===== config.mk =====
export PLATFORM = asap7
export DESIGN_NAME = piso_serializer
export DESIGN_NICKNAME = d
export VERILOG_FILES = /design/src/rtl/piso_serializer.sv
export SDC_FILE = /design/constraint.sdc
export NUM_CORES = 1
export LEC_CHECK = 0
export ABC_CLOCK_PERIOD_IN_PS = 450
export BUFFER_PORTS_ARGS = -buffer_cell BUFx2_ASAP7_75t_R
export CAP_MARGIN = 20
export CORE_MARGIN = 1
export CORE_UTILIZATION = 50
export CORNER = BC
export CTS_CLUSTER_SIZE = 8
export DETAILED_ROUTE_END_ITERATION = 10
export PLACE_DENSITY_LB_ADDON = 0.08
export SYNTH_ARGS = -nofsm -noshare
export SYNTH_HDL_FRONTEND = slang
export SYNTH_SLANG_ARGS = --single-unit

===== constraint.sdc =====
# times in ps, capacitances in fF
create_clock -name clk -period 450 [get_ports clk]
set_input_delay 45 -clock clk [delete_from_list [all_inputs] [get_ports clk]]
set_output_delay 45 -clock clk [all_outputs]
set_load 1 [all_outputs]

===== src/rtl/piso_serializer.sv =====
// rtl/piso_serializer.sv - parallel-in/serial-out word transmitter
//
// Purpose: accepts a WIDTH-bit word over a valid/ready handshake and shifts it
// out one bit per enabled clock, with a frame-valid flag and a last-bit marker.
// Back-to-back words stream with no gap when the next word is offered while the
// last bit of the current word is being shifted out.
//
// Ports:
//   clk         in   rising-edge clock
//   rst         in   synchronous, active-low reset
//   load_valid  in   producer offers a word on load_data
//   load_ready  out  serializer accepts a word this cycle (combinational)
//   load_data   in   WIDTH-bit word, sampled only on acceptance
//   ser_en      in   shift enable; 0 freezes the serial side
//   ser_out     out  current serial bit (registered)
//   ser_valid   out  ser_out carries a valid bit (registered)
//   ser_last    out  ser_out is the final bit of the word (registered)
module piso_serializer #(
  parameter int WIDTH     = 8,
  parameter bit MSB_FIRST = 1'b1
) (
  input  logic             clk,
  input  logic             rst,
  input  logic             load_valid,
  output logic             load_ready,
  input  logic [WIDTH-1:0] load_data,
  input  logic             ser_en,
  output logic             ser_out,
  output logic             ser_valid,
  output logic             ser_last
);

  localparam int CNT_W = (WIDTH > 2) ? $clog2(WIDTH) : 1;
  localparam logic [CNT_W-1:0] LAST_CNT = CNT_W'(WIDTH - 1);

  typedef enum logic {
    IDLE  = 1'b0,
    SHIFT = 1'b1
  } state_e;

  state_e           state_q, state_d;
  logic [WIDTH-1:0] shreg_q, shreg_d;
  logic [CNT_W-1:0] count_q, count_d;
  logic             ser_out_q, ser_out_d;
  logic             ser_valid_q, ser_valid_d;
  logic             ser_last_q, ser_last_d;
  logic             accept;

  // A new word can be taken when idle, or on the enabled cycle that retires
  // the last bit of the current word (gapless streaming).
  assign load_ready = rst & ((state_q == IDLE) |
                             ((state_q == SHIFT) & ser_last_q & ser_en));
  assign accept     = load_valid & load_ready;

  assign ser_out   = ser_out_q;
  assign ser_valid = ser_valid_q;
  assign ser_last  = ser_last_q;

  always_ff @(posedge clk) begin
    if (!rst) begin
      state_q     <= IDLE;
      shreg_q     <= '0;
      count_q     <= '0;
      ser_out_q   <= 1'b0;
      ser_valid_q <= 1'b0;
      ser_last_q  <= 1'b0;
    end else begin
      state_q     <= state_d;
      shreg_q     <= shreg_d;
      count_q     <= count_d;
      ser_out_q   <= ser_out_d;
      ser_valid_q <= ser_valid_d;
      ser_last_q  <= ser_last_d;
    end
  end

  // The shift register keeps the word aligned so that the bit on ser_out is
  // always at the "send" end (bit WIDTH-1 for MSB-first, bit 0 otherwise);
  // the next bit to present is read from its neighbour before shifting.
  always_comb begin
    state_d     = state_q;
    shreg_d     = shreg_q;
    count_d     = count_q;
    ser_out_d   = ser_out_q;
    ser_valid_d = ser_valid_q;
    ser_last_d  = ser_last_q;

    unique case (state_q)
      IDLE: begin
        ser_out_d   = 1'b0;
        ser_valid_d = 1'b0;
        ser_last_d  = 1'b0;
        count_d     = '0;
        if (accept) begin
          state_d     = SHIFT;
          shreg_d     = load_data;
          count_d     = '0;
          ser_out_d   = MSB_FIRST ? load_data[WIDTH-1] : load_data[0];
          ser_valid_d = 1'b1;
        end
      end

      SHIFT: begin
        if (ser_en) begin
          if (!ser_last_q) begin
            count_d    = count_q + CNT_W'(1);
            ser_last_d = (count_d == LAST_CNT);
            if (MSB_FIRST) begin
              shreg_d   = shreg_q << 1;
              ser_out_d = shreg_q[WIDTH-2];
            end else begin
              shreg_d   = shreg_q >> 1;
              ser_out_d = shreg_q[1];
            end
          end else if (load_valid) begin
            // Reload: first bit of the next word follows immediately.
            shreg_d     = load_data;
            count_d     = '0;
            ser_out_d   = MSB_FIRST ? load_data[WIDTH-1] : load_data[0];
            ser_valid_d = 1'b1;
            ser_last_d  = 1'b0;
          end else begin
            state_d     = IDLE;
            count_d     = '0;
            ser_out_d   = 1'b0;
            ser_valid_d = 1'b0;
            ser_last_d  = 1'b0;
          end
        end
      end

      default: begin
        state_d = IDLE;
      end
    endcase
  end

endmodule


===== asap7_excerpts/config.mk =====
# From asap7/config.mk (excerpt)
# The design's config.mk overrides what is set with ?=.
export DONT_USE_CELLS          = *x1p*_ASAP7* *xp*_ASAP7*
export DONT_USE_CELLS          += SDF* ICG*
export IO_PLACER_H             ?= M4
export IO_PLACER_V             ?= M5
export MIN_ROUTING_LAYER       ?= M2
export MIN_CLK_ROUTING_LAYER   ?= M4
export MAX_ROUTING_LAYER       ?= M7

===== asap7_excerpts/tech.lef =====
# From asap7/lef/asap7_tech_1x_201209.lef (excerpt)
LAYER M1
  TYPE ROUTING ;
  DIRECTION VERTICAL ;
  PITCH 0.036 ;
  WIDTH 0.018 ;
END M1
LAYER M2
  TYPE ROUTING ;
  DIRECTION HORIZONTAL ;
  WIDTH 0.018 ;
  PITCH 0.045 0.036 ;
END M2
LAYER M3
  TYPE ROUTING ;
  DIRECTION VERTICAL ;
  PITCH 0.036 ;
  WIDTH 0.018 ;
END M3
LAYER M4
  TYPE ROUTING ;
  DIRECTION HORIZONTAL ;
  PITCH 0.048 ;
  WIDTH 0.024 ;
END M4
LAYER M5
  TYPE ROUTING ;
  DIRECTION VERTICAL ;
  PITCH 0.048 ;
  WIDTH 0.024 ;
END M5
LAYER M6
  TYPE ROUTING ;
  DIRECTION HORIZONTAL ;
  PITCH 0.064 ;
  WIDTH 0.032 ;
END M6
LAYER M7
  TYPE ROUTING ;
  DIRECTION VERTICAL ;
  PITCH 0.064 ;
  WIDTH 0.032 ;
  TYPE ROUTING ;
  DIRECTION VERTICAL ;
END M7
# From asap7/lef/asap7sc7p5t_28_R_1x_220121a.lef (excerpt)
SITE asap7sc7p5t
  CLASS CORE ;
  SIZE 0.054 BY 0.270 ;
END asap7sc7p5t

===== asap7_excerpts/setRC.tcl =====
# From asap7/setRC.tcl (excerpt)
# kohm/um and fF/um, for estimates until the routed wires are extracted.
set_layer_rc -layer M2 -resistance 4.62311E-02 -capacitance 1.84542E-01
set_layer_rc -layer M3 -resistance 3.63251E-02 -capacitance 1.53955E-01
set_layer_rc -layer M4 -resistance 2.03083E-02 -capacitance 1.89434E-01
set_layer_rc -layer M5 -resistance 1.93005E-02 -capacitance 1.71593E-01
set_layer_rc -layer M6 -resistance 1.18619E-02 -capacitance 1.76146E-01
set_layer_rc -layer M7 -resistance 1.25311E-02 -capacitance 1.47030E-01
set_wire_rc -signal -resistance 3.23151E-02 -capacitance 1.73323E-01
set_wire_rc -clock -resistance 5.13971E-02 -capacitance 1.44549E-01

===== asap7_excerpts/cells.lib =====
/* An excerpt, not the whole library; the values are those that the flow read. Cells: for some kinds
   of gate, the type with the most instances after synthesis of run 1. Some cells of the worst setup
   path after synthesis of run 1 are included. Delay tables are given for some arcs of that path,
   cut to the rows and columns near its slews and loads. Where several tables fit an arc's edges,
   the slowest sets its delay; tables that set no delay on this path are left out. Units and nominal
   conditions, the same in each file, are given once. Other cells, attributes and tables are
   omitted. */
/* asap7/lib/NLDM/asap7sc7p5t_AO_RVT_FF_nldm_211120.lib.gz */
library (asap7sc7p5t_AO_RVT_FF_nldm_211120) {
  delay_model : table_lookup;
  capacitive_load_unit (1,ff);
  leakage_power_unit : "1pW";
  time_unit : "1ps";
  voltage_unit : "1V";
  nom_temperature : 0;
  nom_voltage : 0.77;
  operating_conditions (PVT_0P77V_0C) {
    process : 1;
    temperature : 0;
    voltage : 0.77;
  }
  lu_table_template (delay_template_7x7_x1) {
    variable_1 : input_net_transition;
    variable_2 : total_output_net_capacitance;
  }
  cell (AO21x1_ASAP7_75t_R) {
    area : 0.08748;
    leakage_power () {
      value : 82.0151;
    }
    pin (Y) {
      direction : output;
      function : "(A1 * A2) + (B)";
      max_capacitance : 46.08;
    }
    pin (A1) {
      direction : input;
      capacitance : 0.620008;
    }
    pin (A2) {
      direction : input;
      capacitance : 0.634173;
    }
    pin (B) {
      direction : input;
      capacitance : 0.634463;
    }
  }
  cell (AOI21x1_ASAP7_75t_R) {
    area : 0.11664;
    pin (Y) {
      direction : output;
      function : "(!A1 * !B) + (!A2 * !B)";
      max_capacitance : 23.04;
      timing () {
        related_pin : "A2";
        timing_sense : negative_unate;
        timing_type : combinational;
        cell_fall (delay_template_7x7_x1) {
          index_1 ("5, 10");
          index_2 ("2.88, 5.76");
          values ( \
            "10.4532, 16.2292", \
            "11.4528, 17.2284" \
          );
        }
      }
    }
    pin (A1) {
      direction : input;
      capacitance : 1.23979;
    }
    pin (A2) {
      direction : input;
      capacitance : 1.08977;
    }
    pin (B) {
      direction : input;
      capacitance : 1.24162;
    }
  }
}
/* asap7/lib/NLDM/asap7sc7p5t_INVBUF_RVT_FF_nldm_220122.lib.gz */
library (asap7sc7p5t_INVBUF_RVT_FF_nldm_211120) {
  lu_table_template (delay_template_7x7_x1) {
    variable_1 : input_net_transition;
    variable_2 : total_output_net_capacitance;
  }
  cell (BUFx6f_ASAP7_75t_R) {
    area : 0.1458;
    pin (Y) {
      direction : output;
      function : "A";
      max_capacitance : 184.32;
      timing () {
        related_pin : "A";
        timing_sense : positive_unate;
        timing_type : combinational;
        cell_rise (delay_template_7x7_x1) {
          index_1 ("5, 10");
          index_2 ("2.88, 5.76");
          values ( \
            "11.1796, 12.8783", \
            "12.7552, 14.4453" \
          );
        }
        cell_fall (delay_template_7x7_x1) {
          index_1 ("20, 40");
          index_2 ("5.76, 11.52");
          values ( \
            "18.0847, 20.795", \
            "22.59, 25.426" \
          );
        }
      }
    }
    pin (A) {
      direction : input;
      capacitance : 1.33316;
    }
  }
  cell (INVx1_ASAP7_75t_R) {
    area : 0.04374;
    leakage_power () {
      value : 32.6162;
    }
    pin (Y) {
      direction : output;
      function : "!A";
      max_capacitance : 46.08;
    }
    pin (A) {
      direction : input;
      capacitance : 0.683716;
    }
  }
}
/* asap7/lib/NLDM/asap7sc7p5t_OA_RVT_FF_nldm_211120.lib.gz */
library (asap7sc7p5t_OA_RVT_FF_nldm_211120) {
  lu_table_template (delay_template_7x7_x1) {
    variable_1 : input_net_transition;
    variable_2 : total_output_net_capacitance;
  }
  cell (OA211x2_ASAP7_75t_R) {
    area : 0.11664;
    leakage_power () {
      value : 109.87;
    }
    pin (Y) {
      direction : output;
      function : "(A1 * B * C) + (A2 * B * C)";
      max_capacitance : 92.16;
      timing () {
        related_pin : "B";
        timing_sense : positive_unate;
        timing_type : combinational;
        when : "(A1 * !A2 * C)";
        cell_rise (delay_template_7x7_x1) {
          index_1 ("10, 20");
          index_2 ("1.44, 2.88, 5.76");
          values ( \
            "21.0047, 23.8775, 28.6563", \
            "23.1398, 26.0131, 30.7879" \
          );
        }
      }
    }
    pin (A1) {
      direction : input;
      capacitance : 0.541166;
    }
    pin (A2) {
      direction : input;
      capacitance : 0.570419;
    }
    pin (B) {
      direction : input;
      capacitance : 0.437017;
    }
    pin (C) {
      direction : input;
      capacitance : 0.447261;
    }
  }
  cell (OA21x2_ASAP7_75t_R) {
    area : 0.10206;
    pin (Y) {
      direction : output;
      function : "(A1 * B) + (A2 * B)";
      max_capacitance : 92.16;
      timing () {
        related_pin : "B";
        timing_sense : positive_unate;
        timing_type : combinational;
        when : "(A1 * !A2)";
        cell_rise (delay_template_7x7_x1) {
          index_1 ("5, 10");
          index_2 ("1.44, 2.88");
          values ( \
            "16.2206, 18.7715", \
            "17.1387, 19.688" \
          );
        }
      }
    }
    pin (A1) {
      direction : input;
      capacitance : 0.618357;
    }
    pin (A2) {
      direction : input;
      capacitance : 0.64849;
    }
    pin (B) {
      direction : input;
      capacitance : 0.636321;
    }
  }
}
/* asap7/lib/NLDM/asap7sc7p5t_SIMPLE_RVT_FF_nldm_211120.lib.gz */
library (asap7sc7p5t_SIMPLE_RVT_FF_nldm_250407) {
  lu_table_template (delay_template_7x7) {
    variable_1 : input_net_transition;
    variable_2 : total_output_net_capacitance;
  }
  cell (AND3x1_ASAP7_75t_R) {
    area : 0.08748;
    cell_leakage_power : 64.4823;
    leakage_power () {
      value : 64.4823;
    }
    pin (Y) {
      direction : output;
      function : "(A * B * C)";
      max_capacitance : 46.08;
    }
    pin (A) {
      direction : input;
      capacitance : 0.653322;
    }
    pin (B) {
      direction : input;
      capacitance : 0.612447;
    }
    pin (C) {
      direction : input;
      capacitance : 0.645417;
    }
  }
  cell (NAND2x1_ASAP7_75t_R) {
    area : 0.08748;
    pin (Y) {
      direction : output;
      function : "(!A) + (!B)";
      max_capacitance : 46.08;
      timing () {
        related_pin : "B";
        timing_sense : negative_unate;
        timing_type : combinational;
        cell_rise (delay_template_7x7) {
          index_1 ("10, 20");
          index_2 ("0.72, 1.44");
          values ( \
            "7.80387, 9.91639", \
            "10.0462, 12.84" \
          );
        }
      }
    }
    pin (A) {
      direction : input;
      capacitance : 1.07898;
    }
    pin (B) {
      direction : input;
      capacitance : 1.08055;
    }
  }
}
/* asap7/lib/NLDM/asap7sc7p5t_SEQ_RVT_FF_nldm_220123.lib */
library (asap7sc7p5t_SEQ_RVT_FF_nldm_220123) {
  cell (DFFHQNx1_ASAP7_75t_R) {
    area : 0.2916;
    leakage_power () {
      value : 150.698;
    }
    pin (QN) {
      direction : output;
      function : "IQN";
      max_capacitance : 46.08;
    }
    pin (CLK) {
      direction : input;
      capacitance : 0.52201;
    }
    pin (D) {
      direction : input;
      capacitance : 0.62135;
    }
    ff (IQN,IQNN) {
      clocked_on : "CLK";
      next_state : "!D";
    }
  }
}

* Use of the excerpt's cells after synthesis of run 1
Instances and area:
- DFFHQNx1 | count 14, area 4.082 µm²
- INVx1 | count 13, area 0.569 µm²
- OA211x2 | count 9, area 1.050 µm²
- AND3x1 | count 9, area 0.787 µm²
- AO21x1 | count 9, area 0.787 µm²
- NAND2x1 | count 8, area 0.700 µm²
- OA21x2 | count 7, area 0.714 µm²
- BUFx6f | count 2, area 0.292 µm²
- AOI21x1 | count 1, area 0.117 µm²
- other types (12) | count 19, area 1.779 µm²
- all cells | count 91, area 10.877 µm²

* Worst setup path after synthesis of run 1, arc by arc
OpenSTA, ideal clock, no wires.
Launch: path type input-to-reg, input arrival 45.0 ps
Arc by arc:
- BUFx6f | pins A -> Y, edge in and out rise -> rise, input slew 0.0 ps, load 5.33 fF, arc delay 11.1 ps
- OA21x2 | pins B -> Y, edge in and out rise -> rise, input slew 8.7 ps, load 1.72 fF, arc delay 17.4 ps
- AOI21x1 | pins A2 -> Y, edge in and out rise -> fall, input slew 9.9 ps, load 4.07 fF, arc delay 13.8 ps
- BUFx6f | pins A -> Y, edge in and out fall -> fall, input slew 25.2 ps, load 7.57 fF, arc delay 20.1 ps
- NAND2x1 | pins B -> Y, edge in and out fall -> rise, input slew 10.4 ps, load 0.44 fF, arc delay 7.0 ps
- OA211x2 | pins B -> Y, edge in and out rise -> rise, input slew 11.0 ps, load 0.62 fF, arc delay 19.6 ps
At the end point: data arrival time 134.0 ps, required time 434.8 ps, path slack 300.8 ps

==> flow_summary.ini, run 1 <==
[cells_and_area]
final_core_util_pct = 64.1
fill_cells = 107
final_cell_area_sq_um = 12.7
layout.nets = 118
syn_to_final_growth_pct = 16.9
final_cell_mix = BUFx2, DFFHQNx1, INVx1
diodes = 0
regArea_sq_um = 4.08
drive_above_1_share_pct = 41.0
layout_commonest_cell = BUFx2
multiInputGateArea_sq_um = 5.64

[logic_synthesis]
synth_area_leaders = DFFHQNx1, OA211x2, AND3x1, AO21x1, OA21x2
postSynth.asyncResetShare_pct = 0
synth-simple-area-share_pct = 23.9
syn_nets = 103
yosysTopAreaCell = DFFHQNx1
avgSynthCellArea_sq_um = 0.120
synth-seq-area-share_pct = 37.5
netlist.area_leader.share_pct = 37.5
yosysUniqueCellTypes = 21
synth_area_sq_um = 10.9
synth_compound_area_share_pct = 28.0
synth_fa_ha_area_share_pct = 0
synth_comb_area_leader = compound AO/OA/AOI/OAI gates
ys_seq_elements = 14
synth_flop_cell = DFFHQNx1
yosys_warnings = 1
syn_inst = 91
synth_xor_area_share_pct = 0

[grt]
grt_pass1_vias = 773
grt_pass1_wl_microns = 310
grt_usage_pct = 5.70
grt_overflow = 0
grt_max_degree = 18

[placed_design]
hpwl_microns = 134
io_buffer_count = 15
placed_area_sq_um = 12.4
gp_congestion = 0.475

[timing]
fmax_mhz = 4600
fin_crit_ps = 218
fin_setup_tns_ps = 0
clock_skew_ps = 2.48
hold_viol_final = 0
whs_ps = 31.2
period_share_pct = 48.3
drv_slew = 0
worstMarginPinSlew_ps = 75.7
relSlewSlack_pct = 76.4
rsz0062_at_grt = false
setup_viol = 0

[power]
power_density_nw_per_um2 = 8120
vdd_drop_max_v = 0.00241
total_power_uw = 103
p_leak_uw = 0.00739

[critical_path]
cp.required_ps = 405
cp_top_family = flip-flops
cp_max_fo = 14
critPathBufInv = 2
cp-start-kind = flop
endpoint_kind = output pin
max_stage_delay_ps = 68
crit_chain = INVx1, AO21x1, AND2x2, BUFx2
path_class = reg -> out
cp.arrival_ps = 173
slowest_stage = DFFHQNx1

[die]
die_y_microns = 6.66
fp.dieW_microns = 6.66
core_area_sq_um = 19.8
start_util_pct = 54.9
num_io_pins = 16
placementRows = 16
die-area_sq_um = 44.4

[clock_tree]
insertion_delay_ps = 32
cts_hold_buf = 0
cts-buffers-inserted = 3
cts_tree = done
path_clk_slew_ps = 20
cts_root_buf = BUFx2
cts.sinks = 14
cts_resized = 0
post_cts.repair.setup_buffers = 0
clockBufferDepth = 2
h-tree-depth = 1

[detailed_routing]
wl_per_cell_microns = 1.32
ant_nets = 0
drt-vias-per-instance = 5.77
routed_wl_microns = 181
drt_first_pass_iters = 2
drt-initial-drc-count = 27
vias = 790
drc = 0

[status]
outcome = complete, no violations

[flow_run]
maxCapViolCount = 0

[min_path]
hold_class = in -> reg
state kept, by name (all words and copies together), names as in the netlist:
name / count
ser_valid: 1
count_q: 3
shreg_q: 7
ser_out: 1
state_q: 1
ser_last: 1
path summary, 6_finish.rpt:
kind              cells past startpoint  slack, ps                       to                    start
setup / recovery                      4        232               load_ready    ser_last$_SDFFE_PN0P_
hold / removal                        2         31       state_q$_SDFF_PN0_               load_valid
setup reg to reg                      4        270  shreg_q[0]$_SDFFE_PN0P_    ser_last$_SDFFE_PN0P_
hold reg to reg                       2         55  count_q[1]$_SDFFE_PN0P_  count_q[1]$_SDFFE_PN0P_
Yosys cell counts (2+ instances only):
| master | n |
|---|---|
| AO21x1 | 9 |
| BUFx6f | 2 |
| NOR2x1 | 3 |
| OA21x2 | 7 |
| AND3x1 | 9 |
| NAND2x1 | 8 |
| DFFHQNx1 | 14 |
| AND2x2 | 5 |
| OA211x2 | 9 |
| INVx1 | 13 |
| BUFx2 | 2 |
cells by family (layout without fill, tap and decap cells):
kind of cell    count (synthesis)  in the layout
buf+inv                        19             33
simple gates                   29             29
flops                          14             14
compound gates                 29             29
final cells by class:
class                   count  share of cell area [%]
clock buffers               4                    2.64
well taps                  32                    7.34
multi-input cells          58                    44.4
flip-flops and latches     14                    32.1
repair buffers             15                    8.60
inverters                  14                    4.93
worst reg2reg max path, delay by kind of cell, from the launching register on:
kind | cells | stage delay [ps]
AOI/OAI and AO/OA | 3 | 81
DFF | 1 | 65
and+or+nand+nor | 1 | 25
report_power, final:
group | total (uW) | internal [uW] | leakage [uW] | switching, uW
Clock | 30.0 | 14.3 | 0.000217 | 15.7
Combinational | 20.4 | 11.1 | 0.00490 | 9.34
Sequential | 52.8 | 50.4 | 0.00227 | 2.36
metrics by stage:
step	instances	setup WS, ps
finish	137	232
detailed placement	133	268
global route	137	222
floorplan	91	301
CTS	137	232
global placement	133	270
metal layers:
metal / global-route usage (%) / up-vias / routed length (microns)
M1: - / 340 / -
M2: 12.2 / 394 / 70
M3: 10.2 / 46 / 82
M4: 3.88 / 10 / 19
M5: 1.99 / 0 / 8
M6: 0 / 0 / 0
M7: 0 / - / 0
Power figures use the tool's default switching activity.
==> run 2: changes to the inputs <==
--- a/config.mk
+++ b/config.mk
@@ -5,11 +5,11 @@
 export SDC_FILE = /design/constraint.sdc
 export NUM_CORES = 1
 export LEC_CHECK = 0
-export ABC_CLOCK_PERIOD_IN_PS = 450
+export ABC_CLOCK_PERIOD_IN_PS = 180
 export BUFFER_PORTS_ARGS = -buffer_cell BUFx2_ASAP7_75t_R
 export CAP_MARGIN = 20
 export CORE_MARGIN = 1
-export CORE_UTILIZATION = 50
+export CORE_UTILIZATION = 48
 export CORNER = BC
 export CTS_CLUSTER_SIZE = 8
 export DETAILED_ROUTE_END_ITERATION = 10
==> constraint.sdc (replaced) <==
# times in ps, capacitances in fF
create_clock -name clk -period 180 [get_ports clk]
set_input_delay 18 -clock clk [delete_from_list [all_inputs] [get_ports clk]]
set_output_delay 18 -clock clk [all_outputs]
set_load 1 [all_outputs]
==> flow_summary.ini, run 2 (synthesis results as in run 1) <==
[power]
p_int_uw = 178
vdd_drop_max_v = 0.00490
power_switching_uw = 66.4
power_density_nw_per_um2 = 18800
power_frac_comb_pct = 21.9
p_leak_uw = 0.00767
swShare_pct = 27.1
pwr-share-clk_pct = 24.1
power_frac_seq_pct = 54.0

[critical_path]
regToRegEndpoint = shreg_q[5]$_SDFFE_PN0P_
cp-start-kind = flop
cp.arrival_ps = 184
path_class = reg -> reg
startpoint = state_q$_SDFF_PN0_
cp.required_ps = 204
r2r_slack_ps = 20
endpoint_kind = flop
crit-reg2reg-launch = state_q$_SDFF_PN0_
cp_max_fo = 13
r2r_cells = 5

[cells_and_area]
final_cell_area_sq_um = 13.0
final_cell_mix = BUFx2, DFFHQNx1, INVx1
drive_above_1_share_pct = 42.6
top_regs = shreg_q x7, count_q x3
layout_commonest_cell = BUFx2
largest_reg_flops = 7
final_cells = 142
regMostFlops = shreg_q
syn_to_final_growth_pct = 19.6
diodes = 0
layout.nets = 122

[die]
start_util_pct = 50.4
die-area_sq_um = 45.7
core_area_sq_um = 21.6
num_io_pins = 16
fp.dieW_microns = 6.76
placementRows = 17
die_y_microns = 6.76

[min_path]
hold_class = in -> reg
hold_path_end = count_q[2]$_SDFFE_PN0P_
min_path_cells = 2
hp-start = rst

[status]
outcome = complete, no violations

[clock_tree]
post_cts.repair.setup_buffers = 0
path_clk_slew_ps = 18
cts_resized = 0
cts.sinks = 14
clockBufferDepth = 2
cts-buffers-inserted = 3
cts_root_buf = BUFx2
cts_hold_buf = 0
cts_tree = done
insertion_delay_ps = 31
h-tree-depth = 1

[timing]
worstMarginPinSlew_ps = 43.2
drv_slew = 0
clock_skew_ps = 1.79
relSlewSlack_pct = 86.5
setup_viol = 0
hold_viol_final = 0
fin_crit_ps = 160
fin_setup_tns_ps = 0
rsz0062_at_grt = false
period_share_pct = 88.8
fmax_mhz = 6260

[grt]
grt_pass1_wl_microns = 344
grt_overflow = 0
grt_usage_pct = 6.07
grt_pass1_vias = 835
grt_max_degree = 14

[detailed_routing]
wl_per_cell_microns = 1.32
drt-initial-drc-count = 42
drt_first_pass_iters = 2
vias = 836
ant_nets = 0
drc = 0
drt-vias-per-instance = 5.89
routed_wl_microns = 188

[placed_design]
placed_area_sq_um = 12.8
dp_cells = 139
gp_congestion = 0.527
hpwl_microns = 145
io_buffer_count = 15

[flow_run]
maxCapViolCount = 0
-- run 2: cell types whose count changed in the layout (fill, tap and decap cells not counted), sizes merged --
cell | before | now
BUF | 19 | 22
-- run 2: how the worst max path moves through the flow --
| stage | endpoint | slack, ps | depth (start not counted) |
|---|---|---|---|
| 5_1_grt | shreg_q[5]$_SDFFE_PN0P_ | 15 | 5 |
| 3_5_place_dp | shreg_q[5]$_SDFFE_PN0P_ | 18 | 5 |
| 2_1_floorplan | shreg_q[2]$_SDFFE_PN0P_ | 32 | 5 |
| 3_3_place_gp | shreg_q[5]$_SDFFE_PN0P_ | 21 | 5 |
| 6_report | shreg_q[5]$_SDFFE_PN0P_ | 20 | 5 |
| 4_1_cts | shreg_q[5]$_SDFFE_PN0P_ | 21 | 5 |
-- run 2: layer usage --
layer / track usage (%) / vias up / wire (microns)
M7: 0 / - / 0
M5: 2.76 / 0 / 9
M2: 12.3 / 438 / 72
M6: 0 / 0 / 0
M4: 2.69 / 11 / 15
M1: - / 347 / -
M3: 12.0 / 40 / 91
-- run 2: metrics by stage --
stage	setup slack (ps)	power [uW]	utilization (%)	hold slack (ps)
finish	20.2	245	60.3	3.44
detailed placement	17.8	190	59.3	37.5
global route	14.8	253	60.3	2.21
global placement	21.0	190	59.3	37.5
CTS	21.5	246	60.3	2.34
floorplan	31.6	180	-	23.6
-- run 2: critical path: stages (launching register included) --
cell and delay, ps:
DFFHQNx1 50, INVx2 26, AOI21x1 20, BUFx3 25, NAND2x1 10, OA211x2 20
-- run 2: final cells by class --
cell class,count,area (sq um)
Fill cell,146,8.56
Multi-Input combinational cell,58,5.64
Sequential cell,14,4.08
Timing Repair Buffer,19,1.44
Tap cell,34,0.991
Inverter,14,0.627
Clock buffer,3,0.219
-- run 2: power groups by stage --
stage	clock network, uW	registers (uW)	logic (uW)
5_1_grt	63.7	133	56.4
6_report	59.0	132	53.6
3_5_place_dp	0	136	53.5
2_1_floorplan	0	136	44.0
3_3_place_gp	0	136	53.3
4_1_cts	59.8	132	53.7
==> run 3: changes to the inputs <==
==> constraint.sdc (replaced) <==
# times in ps, capacitances in fF
create_clock -name clk -period 180 [get_ports clk]
set_input_delay 27 -clock clk [delete_from_list [all_inputs] [get_ports clk]]
set_output_delay 27 -clock clk [all_outputs]
set_load 1 [all_outputs]
==> flow_summary.ini, run 3 (synthesis results as in run 1) <==
[die]
die-area_sq_um = 45.7
start_util_pct = 50.4
die_y_microns = 6.76
core_area_sq_um = 21.6
fp.dieW_microns = 6.76
placementRows = 17
num_io_pins = 16

[grt]
grt_pass1_vias = 817
grt_pass1_wl_microns = 334
grt_overflow = 0
grt_usage_pct = 5.91
grt_max_degree = 16

[cells_and_area]
layout.nets = 122
top_regs = shreg_q x7, count_q x3
largest_reg_flops = 7
drive_above_1_share_pct = 43.1
diodes = 0
regMostFlops = shreg_q
final_cell_area_sq_um = 13.1
final_cell_mix = BUFx2, DFFHQNx1, INVx1
syn_to_final_growth_pct = 20.6
fill_cells = 143
layout_commonest_cell = BUFx2
final_cells = 143

[critical_path]
r2r_slack_ps = 22
startpoint = ser_last$_SDFFE_PN0P_
crit_path_end = load_ready
cp-start-kind = flop
cp_max_fo = 4
path_class = reg -> out
regToRegEndpoint = shreg_q[3]$_SDFFE_PN0P_
r2r_cells = 5
cp.arrival_ps = 138
endpoint_kind = output pin
cp.required_ps = 153
crit-reg2reg-launch = state_q$_SDFF_PN0_

[timing]
clock_skew_ps = 2.36
whs_ps = 13.0
fin_crit_ps = 165
rsz0062_at_grt = false
hold_viol_final = 0
drv_slew = 0
relSlewSlack_pct = 86.0
fmax_mhz = 6060
worstMarginPinSlew_ps = 44.8
fin_setup_tns_ps = 0
period_share_pct = 91.6
setup_viol = 0

[clock_tree]
h-tree-depth = 1
clockBufferDepth = 2
cts_tree = done
path_clk_slew_ps = 20
cts-buffers-inserted = 3
cts_resized = 0
cts_root_buf = BUFx2
post_cts.repair.setup_buffers = 0
cts_hold_buf = 0
insertion_delay_ps = 31
cts.sinks = 14

[placed_design]
hpwl_microns = 148
placed_area_sq_um = 12.8
io_buffer_count = 15
dp_cells = 139
gp_congestion = 0.494

[detailed_routing]
ant_nets = 0
drt-initial-drc-count = 12
routed_wl_microns = 191
vias = 837
drc = 0
wl_per_cell_microns = 1.34
drt_first_pass_iters = 2
drt-vias-per-instance = 5.85

[power]
pwr-share-clk_pct = 28.9
power_density_nw_per_um2 = 19900
swShare_pct = 26.7
power_frac_comb_pct = 20.6
p_int_uw = 191
total_power_uw = 261
p_leak_uw = 0.00776
power_switching_uw = 69.6
vdd_drop_max_v = 0.00560
power_frac_seq_pct = 50.5

[min_path]
hold_class = in -> reg

[flow_run]
maxCapViolCount = 0

[status]
outcome = complete, no violations
[run 3: per-stage QoR]
| step | util, % | setup WS [ps] |
|---|---|---|
| 2_1_floorplan | - | 31.6 |
| 3_3_place_gp | 59.3 | 21.9 |
| 3_5_place_dp | 59.3 | 18.7 |
| 4_1_cts | 60.9 | 14.0 |
| 5_1_grt | 60.9 | 9.76 |
| 6_report | 60.9 | 15.1 |
[run 3: worst min path at each step]
| stage | start | endpoint | slack [ps] | cells after the start |
|---|---|---|---|---|
| floorplan | load_valid | state_q$_SDFF_PN0_ | 33 | 1 |
| global placement | load_valid | state_q$_SDFF_PN0_ | 49 | 2 |
| detailed placement | load_valid | state_q$_SDFF_PN0_ | 49 | 2 |
| CTS | load_valid | state_q$_SDFF_PN0_ | 13 | 2 |
| global route | load_valid | state_q$_SDFF_PN0_ | 13 | 2 |
| finish | load_valid | state_q$_SDFF_PN0_ | 13 | 2 |
[run 3: per-layer routing]
layer	wire (microns)	global-route usage, %	part of all wire (%)
M6	0	0	0
M5	9	2.27	4.7
M2	73	12.4	38
M7	0	0	0
M3	89	11.7	47
M4	19	2.50	9.9
[run 3: power groups by stage]
stage | Clock (uW) | Sequential (uW) | Combinational (uW)
2_1_floorplan | 0 | 136 | 44.0
3_3_place_gp | 0 | 136 | 53.4
3_5_place_dp | 0 | 136 | 53.8
4_1_cts | 76.5 | 132 | 54.0
5_1_grt | 79.6 | 132 | 56.3
6_report | 75.5 | 132 | 53.7
[run 3: critical path, cell delays in order (launching register included)]
cell and delay (ps):
DFFHQNx1 44, INVx1 15, AO21x1 20, AND2x2 14
BUFx2 13
[run 3: layout make-up]
type                            instances  area (sq um)  share of cell area (%)
Clock buffer                            4         0.335                    2.56
Multi-Input combinational cell         58          5.64                    43.0
Inverter                               14         0.627                    4.78
Sequential cell                        14          4.08                    31.1
Tap cell                               34         0.991                    7.56
Timing Repair Buffer                   19          1.44                    11.0
